`config.mk`:
```
export PLATFORM = ihp-sg13g2
export DESIGN_NAME = score_packer
export DESIGN_NICKNAME = d
export VERILOG_FILES = /design/src/rtl/score_packer_pkg.sv /design/src/rtl/score_sat.sv /design/src/rtl/score_packer.sv
export SDC_FILE = /design/constraint.sdc
export NUM_CORES = 1
export LEC_CHECK = 0
export BUFFER_PORTS_ARGS = -buffer_cell sg13g2_buf_2
export CORE_MARGIN = 22
export CORE_UTILIZATION = 25
export CTS_BUF_LIST = sg13g2_buf_4
export CTS_CLUSTER_SIZE = 4
export DETAILED_ROUTE_END_ITERATION = 12
export PLACE_DENSITY = 0.48
export SYNTH_ARGS = -nofsm -noshare
export SYNTH_HDL_FRONTEND = slang
export SYNTH_SLANG_ARGS = --single-unit
```
`constraint.sdc`:
```
create_clock -name clk -period 1 [get_ports clk]
set_input_delay 0.05 -clock clk [delete_from_list [all_inputs] [get_ports clk]]
set_output_delay 0.05 -clock clk [all_outputs]
set_load 0.02 [all_outputs]
```
`src/rtl/score_packer_pkg.sv`:
```
// score_packer_pkg: shared constants, FSM state type and slot-offset helper for score_packer.
package score_packer_pkg;
  localparam int NUM_CLASSES = 10;
  localparam int OUT_W = 16;
  typedef enum logic {COLLECT, HOLD} state_t;
  function automatic int slot_off(input int k, input int w = OUT_W);
    return w * k;
  endfunction
endpackage

```
`src/rtl/score_sat.sv`:
```
// score_sat: converts one signed IN_W score to OUT_W (saturating under SCORE_PACKER_SAT_EN, else truncating).
// Ports: d_i signed input score, q_o converted score.
module score_sat #(
  parameter int IN_W = 32,
  parameter int OUT_W = 16
) (
  input  logic signed [IN_W-1:0]  d_i,
  output logic        [OUT_W-1:0] q_o
);
`ifdef SCORE_PACKER_SAT_EN
  localparam logic signed [IN_W-1:0] MAXV = IN_W'((1 <<< (OUT_W - 1)) - 1);
  localparam logic signed [IN_W-1:0] MINV = -MAXV - 1;
  assign q_o = d_i > MAXV ? MAXV[OUT_W-1:0] : d_i < MINV ? MINV[OUT_W-1:0] : d_i[OUT_W-1:0];
`else
  // Upper bits are deliberately discarded by two's-complement truncation.
  logic unused_hi;
  assign unused_hi = ^d_i[IN_W-1:OUT_W];
  assign q_o = d_i[OUT_W-1:0];
`endif
endmodule

```
`src/rtl/score_packer.sv`:
```
// score_packer: collects NUM_CLASSES score beats into a packed vector held until consumed.
// Ports: clk/rst_n (sync active-low), s_valid/s_ready/s_data/s_last score stream in,
// vec_valid/vec_ready/score_vec packed vector out, frame_err sticky framing error.
// Option: SCORE_PACKER_SAT_EN selects saturating instead of truncating conversion.
module score_packer #(
  parameter int NUM_CLASSES = score_packer_pkg::NUM_CLASSES,
  parameter int IN_W = 32,
  parameter int OUT_W = score_packer_pkg::OUT_W
) (
  input  logic                         clk,
  input  logic                         rst_n,
  input  logic                         s_valid,
  output logic                         s_ready,
  input  logic [IN_W-1:0]              s_data,
  input  logic                         s_last,
  output logic                         vec_valid,
  input  logic                         vec_ready,
  output logic [NUM_CLASSES*OUT_W-1:0] score_vec,
  output logic                         frame_err
);
  import score_packer_pkg::*;
  localparam int CW = NUM_CLASSES > 1 ? $clog2(NUM_CLASSES) : 1;
  state_t state_q, state_d;
  logic [CW-1:0] cnt_q, cnt_d;
  logic [NUM_CLASSES*OUT_W-1:0] vec_q, vec_d;
  logic err_q, err_d;
  logic [OUT_W-1:0] conv;
  logic acc, fin;
  score_sat #(.IN_W(IN_W), .OUT_W(OUT_W)) u_sat (.d_i(s_data), .q_o(conv));
  assign s_ready = state_q == COLLECT;
  assign acc = s_valid & s_ready;
  assign fin = cnt_q == CW'(NUM_CLASSES - 1);
  always_comb begin
    vec_d = vec_q;
    for (int k = 0; k < NUM_CLASSES; k++)
      if (acc && cnt_q == CW'(k)) vec_d[slot_off(k, OUT_W) +: OUT_W] = conv;
    cnt_d = acc ? ((fin || s_last) ? '0 : cnt_q + 1'b1) : cnt_q;
    // A framing error is a final slot without s_last, or s_last before the final slot.
    err_d = err_q | (acc & (fin ^ s_last));
    state_d = (acc && fin) ? HOLD : (state_q == HOLD && vec_ready) ? COLLECT : state_q;
  end
  always_ff @(posedge clk) begin
    if (!rst_n) begin
      state_q <= COLLECT;
      cnt_q <= '0;
      vec_q <= '0;
      err_q <= 1'b0;
    end else begin
      state_q <= state_d;
      cnt_q <= cnt_d;
      vec_q <= vec_d;
      err_q <= err_d;
    end
  end
  assign vec_valid = state_q == HOLD;
  assign score_vec = vec_q;
  assign frame_err = err_q;
endmodule

```
Yosys cells after proc, flatten, opt, wreduce, memory -nomap -nowiden
Index checks and enable logic that the tools add are counted.
- bits in registers: 166
- input bits: 37
- output and inout port bits: 163
- logic and storage cells: 45
- add/subtract/negate cells: 1
- eq/ne operators: 9
- muxes and demuxes: 3
- bitwise logic cells: 5
- reductions and logical operators: 14
- operators with widths (operator ; count):
    == test 4 x 3 -> 1 bit (second input constant) ; 4
    logical AND 1 bit ; 11
    == test 4 x 2 -> 1 bit (second input constant) ; 2
    == test 4 bit (second input constant) ; 2
    adder 4 x 1 -> 4 bit (second input constant) ; 1
    == test 4 x 1 -> 1 bit (second input constant) ; 1
    zero test 4 bit ; 1
    two-way mux 4 bit ; 1
    AND 1 bit ; 2
    two-way mux 1 bit ; 2
    nonzero test 2 bit ; 1
    logical OR 1 bit ; 1
    inverter 1 bit ; 1
    bitwise OR 1 bit ; 1
    XOR 1 bit ; 1

Longest topological paths before layout
Gate-level depths: netlist of the first run.
- word-level depth: 4
- mapped depth: 7
- mapped depth without buffers: 4

By module
A second synthesis of the first run with hierarchy kept.
- cell total of the unflattened synthesis: 649
- area total of the unflattened synthesis: 12827.7 µm²
- modules (own cells, without submodules) (module ; instances ; cells an instance ; area each (µm²)):
    score_packer ; 1 ; 633 ; 12711.6
    score_sat ; 1 ; 16 ; 116.1

Worst setup path before layout of the first run
Ideal clock, no wire load.
- path kind: register to register
- start point: register state_q (netlist: vec_valid)
- end point: register vec_q[108] (netlist: score_vec[108])
- setup time: 0.126 ns
- arrival: 0.848 ns
- data required time: 0.874 ns
- setup slack: 0.025 ns
- cell stages (with the launch flop): 8
- buffers on the path: 3
- period minus slack after synthesis: 0.975 ns
- path through: dfrbpq_1 -> buf_8 -> nor3_2 -> nand4_1 -> buf_4 -> buf_8 -> nand3_1 -> o21ai_1
- cells in the longest elaborated chain, start to end: 3
- RTL lines (item ; RTL line ; RTL):
    start, declared ; score_packer.sv:23 ; state_t state_q, state_d;
    start signal, assigned ; score_packer.sv:49 ; state_q <= state_d;
    inverter 1 bit ; score_packer.sv:30 ; assign s_ready = state_q == COLLECT;
    AND 1 bit ; score_packer.sv:31 ; assign acc = s_valid & s_ready;
    logical AND 1 bit ; score_packer.sv:36 ; if (acc && cnt_q == CW'(k)) vec_d[slot_off(k, OUT_W) +: OUT_W] = conv;
    end signal, assigned ; score_packer.sv:51 ; vec_q <= vec_d;
    end, declared ; score_packer.sv:25 ; logic [NUM_CLASSES*OUT_W-1:0] vec_q, vec_d;
Every way passes these cells.
A chain may end at the register's enable or synchronous reset.

Worst setup path after layout of the first run
- start point: register cnt_q[0]
- end point: register vec_q[105] (netlist: score_vec[105])
- cells in the longest elaborated chain, start to end: 2
- RTL lines (item ; RTL line ; RTL):
    start, declared ; score_packer.sv:24 ; logic [CW-1:0] cnt_q, cnt_d;
    start signal, assigned ; score_packer.sv:50 ; cnt_q <= cnt_d;
    == test 4 x 3 -> 1 bit ; score_packer.sv:36 ;
    logical AND 1 bit ; score_packer.sv:36 ;
Every way passes these cells.

==> impl_metrics.env, run 1 <==
export IMPL_power_internal_uw=11130
export IMPL_synth_comb_area_leader="simple AND/OR/NAND/NOR gates"
export IMPL_setup_slack_ns=-0.04746
export IMPL_power_frac_seq_pct=67.9
export IMPL_initial_core_util_pct=25.31
export IMPL_worstPathRequired_ns=1.27
export IMPL_antennaDiodeCount=0
export IMPL_finalSetupViolCount=68
export IMPL_layout_nets=1164
export IMPL_syn2layout_area_growth_pct=42.51
export IMPL_dp_slack_ns=-0.1037
export IMPL_die_area_um2=72600
export IMPL_relSlewSlack_pct=90.40
export IMPL_rows=59
export IMPL_syn_cell_area_um2=12710
export IMPL_p_comb_share_pct=5.4
export IMPL_grt_pass1_wl_um=50650
export IMPL_reg2reg_depth=7
export IMPL_power_density_nw_per_um2=737.6
export IMPL_synthMuxAreaShare_pct=0
export IMPL_ir_drop_mv=8.143
export IMPL_ys_seq_area_share_pct=64.00
export IMPL_clk_pin_slew_worst_paths_ns=0.05
export IMPL_via_per_inst=5.242
export IMPL_yosysTopAreaCell="dfrbpq_1"
export IMPL_drive_gt1_share_pct=30.86
export IMPL_antenna_found_initial=0
export IMPL_worstSkewPairLatency_ns=0.39
export IMPL_period_needed_ns=1.047
export IMPL_crit_slowest_cell="dfrbpq_2"
export IMPL_place_inst=1048
export IMPL_drv_fanout=1
export IMPL_synth_compound_area_share_pct=12.17
export IMPL_htreeDepth=5
export IMPL_crit_start="cnt_q[0]"
export IMPL_drc=0
export IMPL_fin_util_pct=36.07
export IMPL_clk_path_buf_depth=3
export IMPL_synth_simple_gate_area_share_pct=14.77
export IMPL_synth_distinct_cells=22
export IMPL_worstSetupPathType="flop to flop"
export IMPL_max_freq_mhz=954.7
export IMPL_clkSinkCount=166
export IMPL_taps=0
export IMPL_dp_hpwl_um=27490
export IMPL_synth_main_ff_cell="dfrbpq_1"
export IMPL_synth_xor_area_share_pct=0.1142
export IMPL_first_global_vias=6204
export IMPL_path_cells="nor3_2 -> buf_1 -> nand4_1 -> buf_4 -> buf_8 -> nand3_1 -> o21ai_1"
export IMPL_yosysTopAreaCellShare_pct=64.00
export IMPL_layout_cells_non_filler=1131
export IMPL_wl_um=36100
export IMPL_reg2reg_from="cnt_q[0]"
export IMPL_hp_class="input pin to flop"
export IMPL_period_share_pct=104.7
export IMPL_grt_max_degree=17
export IMPL_slew_violations=0
export IMPL_wire_per_inst_um=31.92
export IMPL_p_total_uw=13360
export IMPL_ys_ff_latch=166
export IMPL_p_sw_share_pct=16.64
export IMPL_drtIter0Drc=249
export IMPL_hold_viol=0
export IMPL_crit_fanout=8
export IMPL_power_switching_uw=2222
export IMPL_finalWeightedCongestion=0.5373
export IMPL_yosysMostFrequentCell="nand3_1"
export IMPL_core_area_um2=50210
export IMPL_vias=5929
export IMPL_wl_metal4_um=546
export IMPL_cp_end_kind="flop"
export IMPL_violations="max-fanout violations, negative setup slack"
export IMPL_fin_skew_ns=0.005967
export IMPL_firstDrtPassIters=4
export IMPL_synthCells=633
export IMPL_hold_path_depth=4
export IMPL_r2r_slack_ns=-0.05
export IMPL_dr_max_layer_used="Metal4"
export IMPL_status="finished, violations left"
export IMPL_port_buffers=183
export IMPL_track_usage_pct=6.458
export IMPL_synth_area_leaders="dfrbpq_1 (64%), nand3_1 (12%), o21ai_1 (12%), buf_4 (3.3%), buf_8 (3.2%)"
export IMPL_wl_metal3_um=16360
export IMPL_die_y_um=269.4
export IMPL_rsz0062_at_grt="true"
export IMPL_critPathMaxStageDelay_ns=0.21
export IMPL_syn_avg_cell_area_um2=20.07
export IMPL_power_frac_clock_pct=26.7
export IMPL_num_fill_cells=3222
export IMPL_synth_warnings=1
export IMPL_maxCapViolations=0
export IMPL_arrival_ns=1.32
export IMPL_grt_ovfl_total=0
export IMPL_yosys_top_cells_count="nand3_1 (167), dfrbpq_1 (166), o21ai_1 (163), buf_4 (29), buf_1 (23)"
export IMPL_ios=200
export IMPL_die_x_um=269.4
export IMPL_wl_metal2_um=19190
export IMPL_cts_made_buffers=49
export IMPL_worst_pin_slew_ns=0.2407
export IMPL_cp_start_kind="flop"
export IMPL_ant_nets=0
export IMPL_hp_start="s_data[0]"
export IMPL_cts_tree="built"
export IMPL_leakage_uw=2.114
export IMPL_root_buffer="buf_4"
==> worst max-delay path: cells and delay by family, from the launching register on <==
kind | cells | cell delay [ns]
AO/OA/AOI/OAI | 1 | 0.05
buffers and inverters | 3 | 0.36
flip-flops | 1 | 0.21
AND/OR/NAND/NOR | 3 | 0.31
==> layout make-up <==
class / instances / area (um^2) / share of cell area, %
clock inverter: 6 / 32.66 / 0.1804
timing repair buffer: 359 / 4532 / 25.03
tie: 166 / 1205 / 6.653
inverter: 6 / 32.66 / 0.1804
clock buffer: 49 / 711.2 / 3.928
multi-input combinational: 379 / 3453 / 19.07
sequential: 166 / 8141 / 44.96
==> flip-flops by register name, indices dropped and copies added (netlist names) <==
register	flops
score_vec	160
frame_err	1
vec_valid	1
cnt_q	4
==> path summary, 6_finish.rpt <==
path | end
setup reg to reg | score_vec[105]
hold / removal | score_vec[128]
hold reg to reg | score_vec[111]
setup / recovery | score_vec[105]
==> stage by stage <==
stage / hold slack, ns / cell area, um^2 / TNS [ns]
5_1_grt: 0.006117 / 18110 / -12.91
3_3_place_gp: 0.2766 / 15960 / -3.544
2_1_floorplan: 0.1883 / 13900 / 0
6_report: 0.01828 / 18110 / -1.725
4_1_cts: 0.005958 / 17410 / -2.217
3_5_place_dp: 0.2794 / 15960 / -4.568
==> power groups by stage <==
stage | Clock, uW | Combinational, uW | Sequential (uW)
final | 3570 | 719 | 9060
after global routing | 3980 | 800 | 9050
after CTS | 3680 | 724 | 9060
after detailed placement | 0 | 621 | 9180
after global placement | 0 | 620 | 9180
after floorplan | 0 | 275 | 9210
==> metal layers <==
metal / global-route usage (%) / vias up
Metal2: 15.57 / 2684
Metal1: - / 3193
Metal4: 0 / 0
Metal5: 0 / -
Metal3: 10.74 / 52
==> layout by cell type, fill, tap and decap left out <==
master | netlist | layout
buf_2 | 12 | 209
nand3_1 | 167 | 167
tiehi | 1 | 166
o21ai_1 | 163 | 163
dfrbpq_1 | 166 | 161
buf_1 | 23 | 63
buf_4 | 29 | 59
buf_8 | 17 | 55
nand2_1 | 19 | 19
buf_16 | 0 | 13
inv_1 | 6 | 12
dlygate4sd3_1 | 0 | 9
nand4_1 | 5 | 5
dfrbpq_2 | 0 | 5
nor2b_1 | 5 | 4
nor2b_2 | 2 | 3
nand2b_1 | 3 | 3
nor2_1 | 3 | 3
a21oi_1 | 5 | 3
a22oi_1 | 2 | 2
a21oi_2 | 0 | 2
nor3_2 | 1 | 1
nor2_2 | 1 | 1
and2_2 | 0 | 1
xnor2_1 | 1 | 1
and3_1 | 1 | 1
==> cell families (layout without fill, tap and decap cells) <==
| family | count (synthesis) | in the layout |
|---|---|---|
| buffers and inverters | 87 | 420 |
| and+or+nand+nor | 208 | 208 |
| AOI/OAI and AO/OA | 170 | 170 |
| DFF | 166 | 166 |
| xor gates and xnor gates | 1 | 1 |
| other | 1 | 166 |
==> repair_timing <==
item / in CTS / in global routing
hold buffers: 9 / 0
setup endpoints to repair: 132 / 161
setup buffers: 11 / 10
pin swaps: 31 / 63
hold endpoints to repair: 24 / 0
resized for setup: 57 / 73
Note: power is estimated with default switching activity, not from simulation.
==> inputs of run 2 (changes only) <==
--- a/config.mk
+++ b/config.mk
@@ -6,12 +6,14 @@
 export NUM_CORES = 1
 export LEC_CHECK = 0
 export BUFFER_PORTS_ARGS = -buffer_cell sg13g2_buf_2
-export CORE_MARGIN = 22
+export CORE_MARGIN = 24
 export CORE_UTILIZATION = 25
 export CTS_BUF_LIST = sg13g2_buf_4
 export CTS_CLUSTER_SIZE = 4
 export DETAILED_ROUTE_END_ITERATION = 12
 export PLACE_DENSITY = 0.48
+export SETUP_SLACK_MARGIN = 0.3
+export SKIP_CTS_REPAIR_TIMING = 1
 export SYNTH_ARGS = -nofsm -noshare
 export SYNTH_HDL_FRONTEND = slang
 export SYNTH_SLANG_ARGS = --single-unit
==> run 2 against run 1 <==
The flow finishes with violations (max-fanout violations). Worst setup slack improved by 0.053 ns. Sequential share of layout area fell by 4.2 points. Design area rose by 14%. Routed wire length rose by 4.4%. Critical path depth fell by 2. Sequential cell count did not move. Global-route usage fell by 0.24 points. Die area rose by 3.0%. Critical endpoint is now score_vec[39]. Largest cell class unchanged. Highest routed layer unchanged.
==> impl_metrics.env, run 2 (synthesis gave the netlist of run 1 again) <==
export IMPL_drv_fanout=1
export IMPL_initial_core_util_pct=25.74
export IMPL_crit_slowest_cell="dfrbpq_2"
export IMPL_drive_gt1_share_pct=42.31
export IMPL_ant_nets=0
export IMPL_antenna_found_initial=0
export IMPL_dp_slack_ns=-0.01011
export IMPL_layout_cells_non_filler=1196
export IMPL_worst_pin_slew_ns=0.2172
export IMPL_ios=200
export IMPL_grt_max_degree=17
export IMPL_p_comb_share_pct=5.6
export IMPL_drc=0
export IMPL_cp_start_kind="flop"
export IMPL_htreeDepth=5
export IMPL_status="finished, violations left"
export IMPL_final_common_cell="buf_8"
export IMPL_worstSetupPathType="flop to flop"
export IMPL_grt_ovfl_total=0
export IMPL_maxCapViolations=0
export IMPL_critPathMaxStageDelay_ns=0.20
export IMPL_clkSinkCount=166
export IMPL_root_buffer="buf_4"
export IMPL_fin_skew_ns=0.01115
export IMPL_power_switching_uw=2228
export IMPL_place_inst=1033
export IMPL_die_y_um=273.4
export IMPL_wl_um=37690
export IMPL_setup_slack_ns=0.005947
export IMPL_die_x_um=273.4
export IMPL_cp_end_kind="flop"
export IMPL_via_per_inst=5.165
export IMPL_vias=6177
export IMPL_finalWeightedCongestion=0.5022
export IMPL_tns_ns=0
export IMPL_dp_hpwl_um=27790
export IMPL_hp_class="input pin to flop"
export IMPL_first_global_vias=6014
export IMPL_period_needed_ns=0.9941
export IMPL_rsz0062_at_grt="true"
export IMPL_relSlewSlack_pct=91.34
export IMPL_syn2layout_area_growth_pct=62.79
export IMPL_slew_violations=0
export IMPL_power_frac_seq_pct=67.8
export IMPL_wire_per_inst_um=31.52
export IMPL_cts_made_buffers=49
export IMPL_crit_fanout=8
export IMPL_clk_pin_slew_worst_paths_ns=0.04
export IMPL_crit_family="simple AND/OR/NAND/NOR gates"
export IMPL_violations="max-fanout violations"
export IMPL_path_cells="nor3_2 -> nand3_1 -> buf_8 -> buf_4 -> o21ai_1"
export IMPL_rows=58
export IMPL_finalSetupViolCount=0
export IMPL_leakage_uw=1.988
export IMPL_clk_path_buf_depth=3
export IMPL_p_sw_share_pct=16.57
export IMPL_die_area_um2=74770
export IMPL_port_buffers=183
export IMPL_max_freq_mhz=1006
export IMPL_antennaDiodeCount=0
export IMPL_period_share_pct=99.41
export IMPL_drtIter0Drc=273
export IMPL_layout_nets=1228
export IMPL_worstSkewPairLatency_ns=0.39
export IMPL_arrival_ns=1.25
export IMPL_track_usage_pct=6.218
export IMPL_cts_tree="built"
export IMPL_core_area_um2=49360
export IMPL_num_fill_cells=3009
export IMPL_power_internal_uw=11210
export IMPL_taps=0
export IMPL_hold_viol=0
export IMPL_largest_reg_flops=160
export IMPL_grt_pass1_wl_um=48930
export IMPL_whs_ns=0.02099
export IMPL_crit_buf_inv=2
export IMPL_power_frac_clock_pct=26.5
export IMPL_final_cell_mix="buf_8 (185), nand3_1 (167), tiehi (166)"
export IMPL_worstPathRequired_ns=1.25
export IMPL_firstDrtPassIters=4
export IMPL_fin_util_pct=41.91
export IMPL_ir_drop_mv=11.12
export IMPL_power_density_nw_per_um2=649.9
## run 2: final cells by class
class / count / area [um^2] / share of cell area [%]
flip-flops and latches: 166 / 8426 / 40.74
repair buffers: 423 / 6800 / 32.88
multi-input cells: 379 / 3469 / 16.77
tie cells: 166 / 1205 / 5.825
clock buffers: 49 / 711.2 / 3.439
clock inverters: 7 / 38.10 / 0.1842
inverters: 6 / 34.47 / 0.1667
## run 2: stage by stage
stage	cell area (um^2)	total power, uW
4_1_cts	16610	13340
3_3_place_gp	15860	9786
5_1_grt	20680	13920
3_5_place_dp	15860	9785
2_1_floorplan	14040	9498
6_report	20680	13440
## run 2: power groups by stage
stage | clock, uW | sequential, uW | combinational (uW)
6_report | 3570 | 9120 | 756
3_5_place_dp | 0 | 9180 | 607
3_3_place_gp | 0 | 9180 | 609
5_1_grt | 3980 | 9110 | 837
4_1_cts | 3670 | 9060 | 609
2_1_floorplan | 0 | 9210 | 289
## run 2: metal layers
metal	part of all wire, %	wire (um)	GRT usage (%)
Metal2	54	20520	14.64
Metal3	44	16710	10.61
Metal4	1.2	463	0
Metal5	0	0	0
## run 2: path summary, 6_finish.rpt
path / start / cells past startpoint / slack (ns) / end
hold / removal: s_data[15] / 4 / 0.02 / score_vec[15]
setup reg to reg: cnt_q[3] / 5 / 0.006 / score_vec[39]
setup / recovery: cnt_q[3] / 5 / 0.006 / score_vec[39]
hold reg to reg: score_vec[85] / 2 / 0.30 / score_vec[85]
## run 2: tightest hold or removal path: stages
cell and delay (ns):
buf_2 0.06, nand2_1 0.04, buf_2 0.15, o21ai_1 0.07
==> inputs of run 3 (changes only) <==
--- a/config.mk
+++ b/config.mk
@@ -14,6 +14,7 @@
 export PLACE_DENSITY = 0.48
 export SETUP_SLACK_MARGIN = 0.3
 export SKIP_CTS_REPAIR_TIMING = 1
+export SLEW_MARGIN = 15
 export SYNTH_ARGS = -nofsm -noshare
 export SYNTH_HDL_FRONTEND = slang
 export SYNTH_SLANG_ARGS = --single-unit
==> constraint.sdc (replaced) <==
create_clock -name clk -period 1 [get_ports clk]
set_input_delay 0.05 -clock clk [delete_from_list [all_inputs] [get_ports clk]]
set_output_delay 0.05 -clock clk [all_outputs]
set_load 0.1 [all_outputs]
==> run 3 against run 2 <==
The run still ends with max-fanout violations unresolved. Power up 1.7%. Non-clock buffer count decreased by 19. Count of clock-buffer cells in the layout unchanged. Critical path type unchanged. Critical endpoint is now cnt_q[3].
==> impl_metrics.env, run 3 (synthesis gave the netlist of run 1 again) <==
export IMPL_hold_end="score_vec[3]"
export IMPL_grt_pass1_wl_um=49430
export IMPL_final_common_cell="nand3_1"
export IMPL_hp_start="s_data[3]"
export IMPL_drtIter0Drc=228
export IMPL_clkSinkCount=166
export IMPL_cp_start_kind="flop"
export IMPL_fin_skew_ns=0.009149
export IMPL_dp_hpwl_um=28350
export IMPL_hp_class="input pin to flop"
export IMPL_core_area_um2=49360
export IMPL_layout_cells_non_filler=1177
export IMPL_ios=200
export IMPL_ant_nets=0
export IMPL_cts_tree="built"
export IMPL_metal3_usage_pct=11.43
export IMPL_fin_util_pct=44.83
export IMPL_ir_drop_mv=8.362
export IMPL_clk_path_buf_depth=3
export IMPL_use_metal4_pct=0
export IMPL_worstSkewPairLatency_ns=0.40
export IMPL_drc=0
export IMPL_maxCapViolations=0
export IMPL_whs_ns=0.03610
export IMPL_wl_um=38230
export IMPL_drv_fanout=1
export IMPL_taps=0
export IMPL_crit_family="simple AND/OR/NAND/NOR gates"
export IMPL_period_share_pct=98.11
export IMPL_antenna_found_initial=0
export IMPL_slew_violations=0
export IMPL_grt_busiest_layer="Metal2"
export IMPL_grt_ovfl_total=0
export IMPL_initial_core_util_pct=25.74
export IMPL_violations="max-fanout violations"
export IMPL_grt_max_degree=17
export IMPL_rows=58
export IMPL_finalWeightedCongestion=0.5339
export IMPL_die_y_um=273.4
export IMPL_worstSetupPathType="flop to flop"
export IMPL_crit_slowest_cell="dfrbpq_2"
export IMPL_setup_slack_ns=0.01885
export IMPL_track_usage_pct=6.252
export IMPL_clk_pin_slew_worst_paths_ns=0.05
export IMPL_vias=6077
export IMPL_critPathMaxStageDelay_ns=0.21
export IMPL_dp_slack_ns=-0.04480
export IMPL_path_cells="nor2_2 -> nand4_1 -> buf_4 -> buf_1 -> nand2b_1 -> a21oi_1"
export IMPL_r2r_slack_ns=0.02
export IMPL_worstReg2RegEnd="cnt_q[3]"
export IMPL_leakage_uw=1.961
export IMPL_max_freq_mhz=1019
export IMPL_place_inst=1041
export IMPL_power_density_nw_per_um2=617.7
export IMPL_final_cell_mix="nand3_1 (167), tiehi (166), o21ai_1 (163)"
export IMPL_fin_area_um2=22120
export IMPL_syn2layout_area_growth_pct=74.13
export IMPL_layout_nets=1209
export IMPL_port_buffers=183
export IMPL_first_global_vias=6064
export IMPL_via_per_inst=5.163
export IMPL_reg2reg_from="cnt_q[3]"
export IMPL_finalSetupViolCount=0
export IMPL_antennaDiodeCount=0
export IMPL_grt_use_metal2_pct=13.76
export IMPL_largest_reg_flops=160
export IMPL_arrival_ns=1.24
export IMPL_root_buffer="buf_4"
export IMPL_period_needed_ns=0.9811
export IMPL_reg2reg_depth=6
export IMPL_crit_fanout=8
export IMPL_wire_per_inst_um=32.48
export IMPL_dpl_cell_area_um2=15780
export IMPL_firstDrtPassIters=4
export IMPL_worstPathRequired_ns=1.26
export IMPL_crit_buf_inv=2
export IMPL_relSlewSlack_pct=90.92
export IMPL_hold_viol=0
export IMPL_worst_pin_slew_ns=0.2277
export IMPL_die_area_um2=74770
export IMPL_die_x_um=273.4
export IMPL_hold_path_depth=4
export IMPL_rsz0062_at_grt="true"
export IMPL_drive_gt1_share_pct=40.36
export IMPL_cp_end_kind="flop"
export IMPL_htreeDepth=5
export IMPL_status="finished, violations left"
export IMPL_cts_made_buffers=49
==> run 3: changes by cell type in the layout (fill, tap and decap cells not counted), sizes merged <==
cell         delta
buf            -18
dlygate4sd3     -1
==> run 3: metrics by stage <==
stage	setup TNS, ns	total power (uW)
detailed placement	-0.2789	9956
global route	-4.548	14150
finish	0	13670
floorplan	-2.039	9681
global placement	-0.6554	9955
CTS	-1.169	13520
==> run 3: layout make-up <==
type                            instances  area (um^2)
Inverter                                6        45.36
Timing Repair Buffer                  404         8283
Clock inverter                          7        38.10
Fill cell                            2850        27230
Sequential cell                       166         8377
Multi-Input combinational cell        379         3466
Clock buffer                           49        711.2
Tie cell                              166         1205
==> run 3: worst max path at each step <==
stage,from,endpoint,cells past startpoint
after floorplan,vec_valid,score_vec[108],7
after global placement,cnt_q[0],score_vec[87],6
after detailed placement,cnt_q[0],score_vec[87],6
after CTS,vec_valid,vec_valid,2
after global routing,cnt_q[0],score_vec[22],6
final,cnt_q[3],cnt_q[3],6
==> run 3: worst register-to-register path, stage by stage (launching register included) <==
cell and delay, ns:
dfrbpq_2 0.21, nor2_2 0.09, nand4_1 0.16, buf_4 0.16
buf_1 0.08, nand2b_1 0.08, a21oi_1 0.07
==> run 3: where the power goes <==
group,internal [uW],total (uW),switching [uW]
clock,1820,3590,1770
sequential,9070,9120,47.2
combinational,337,957,619
total,11200,13700,2440
==> run 3: metal layers <==
| metal | part of all wire [%] | wire length, um |
|---|---|---|
| Metal5 | 0.0052 | 2 |
| Metal4 | 1.1 | 412 |
| Metal3 | 47 | 18000 |
| Metal2 | 52 | 19810 |
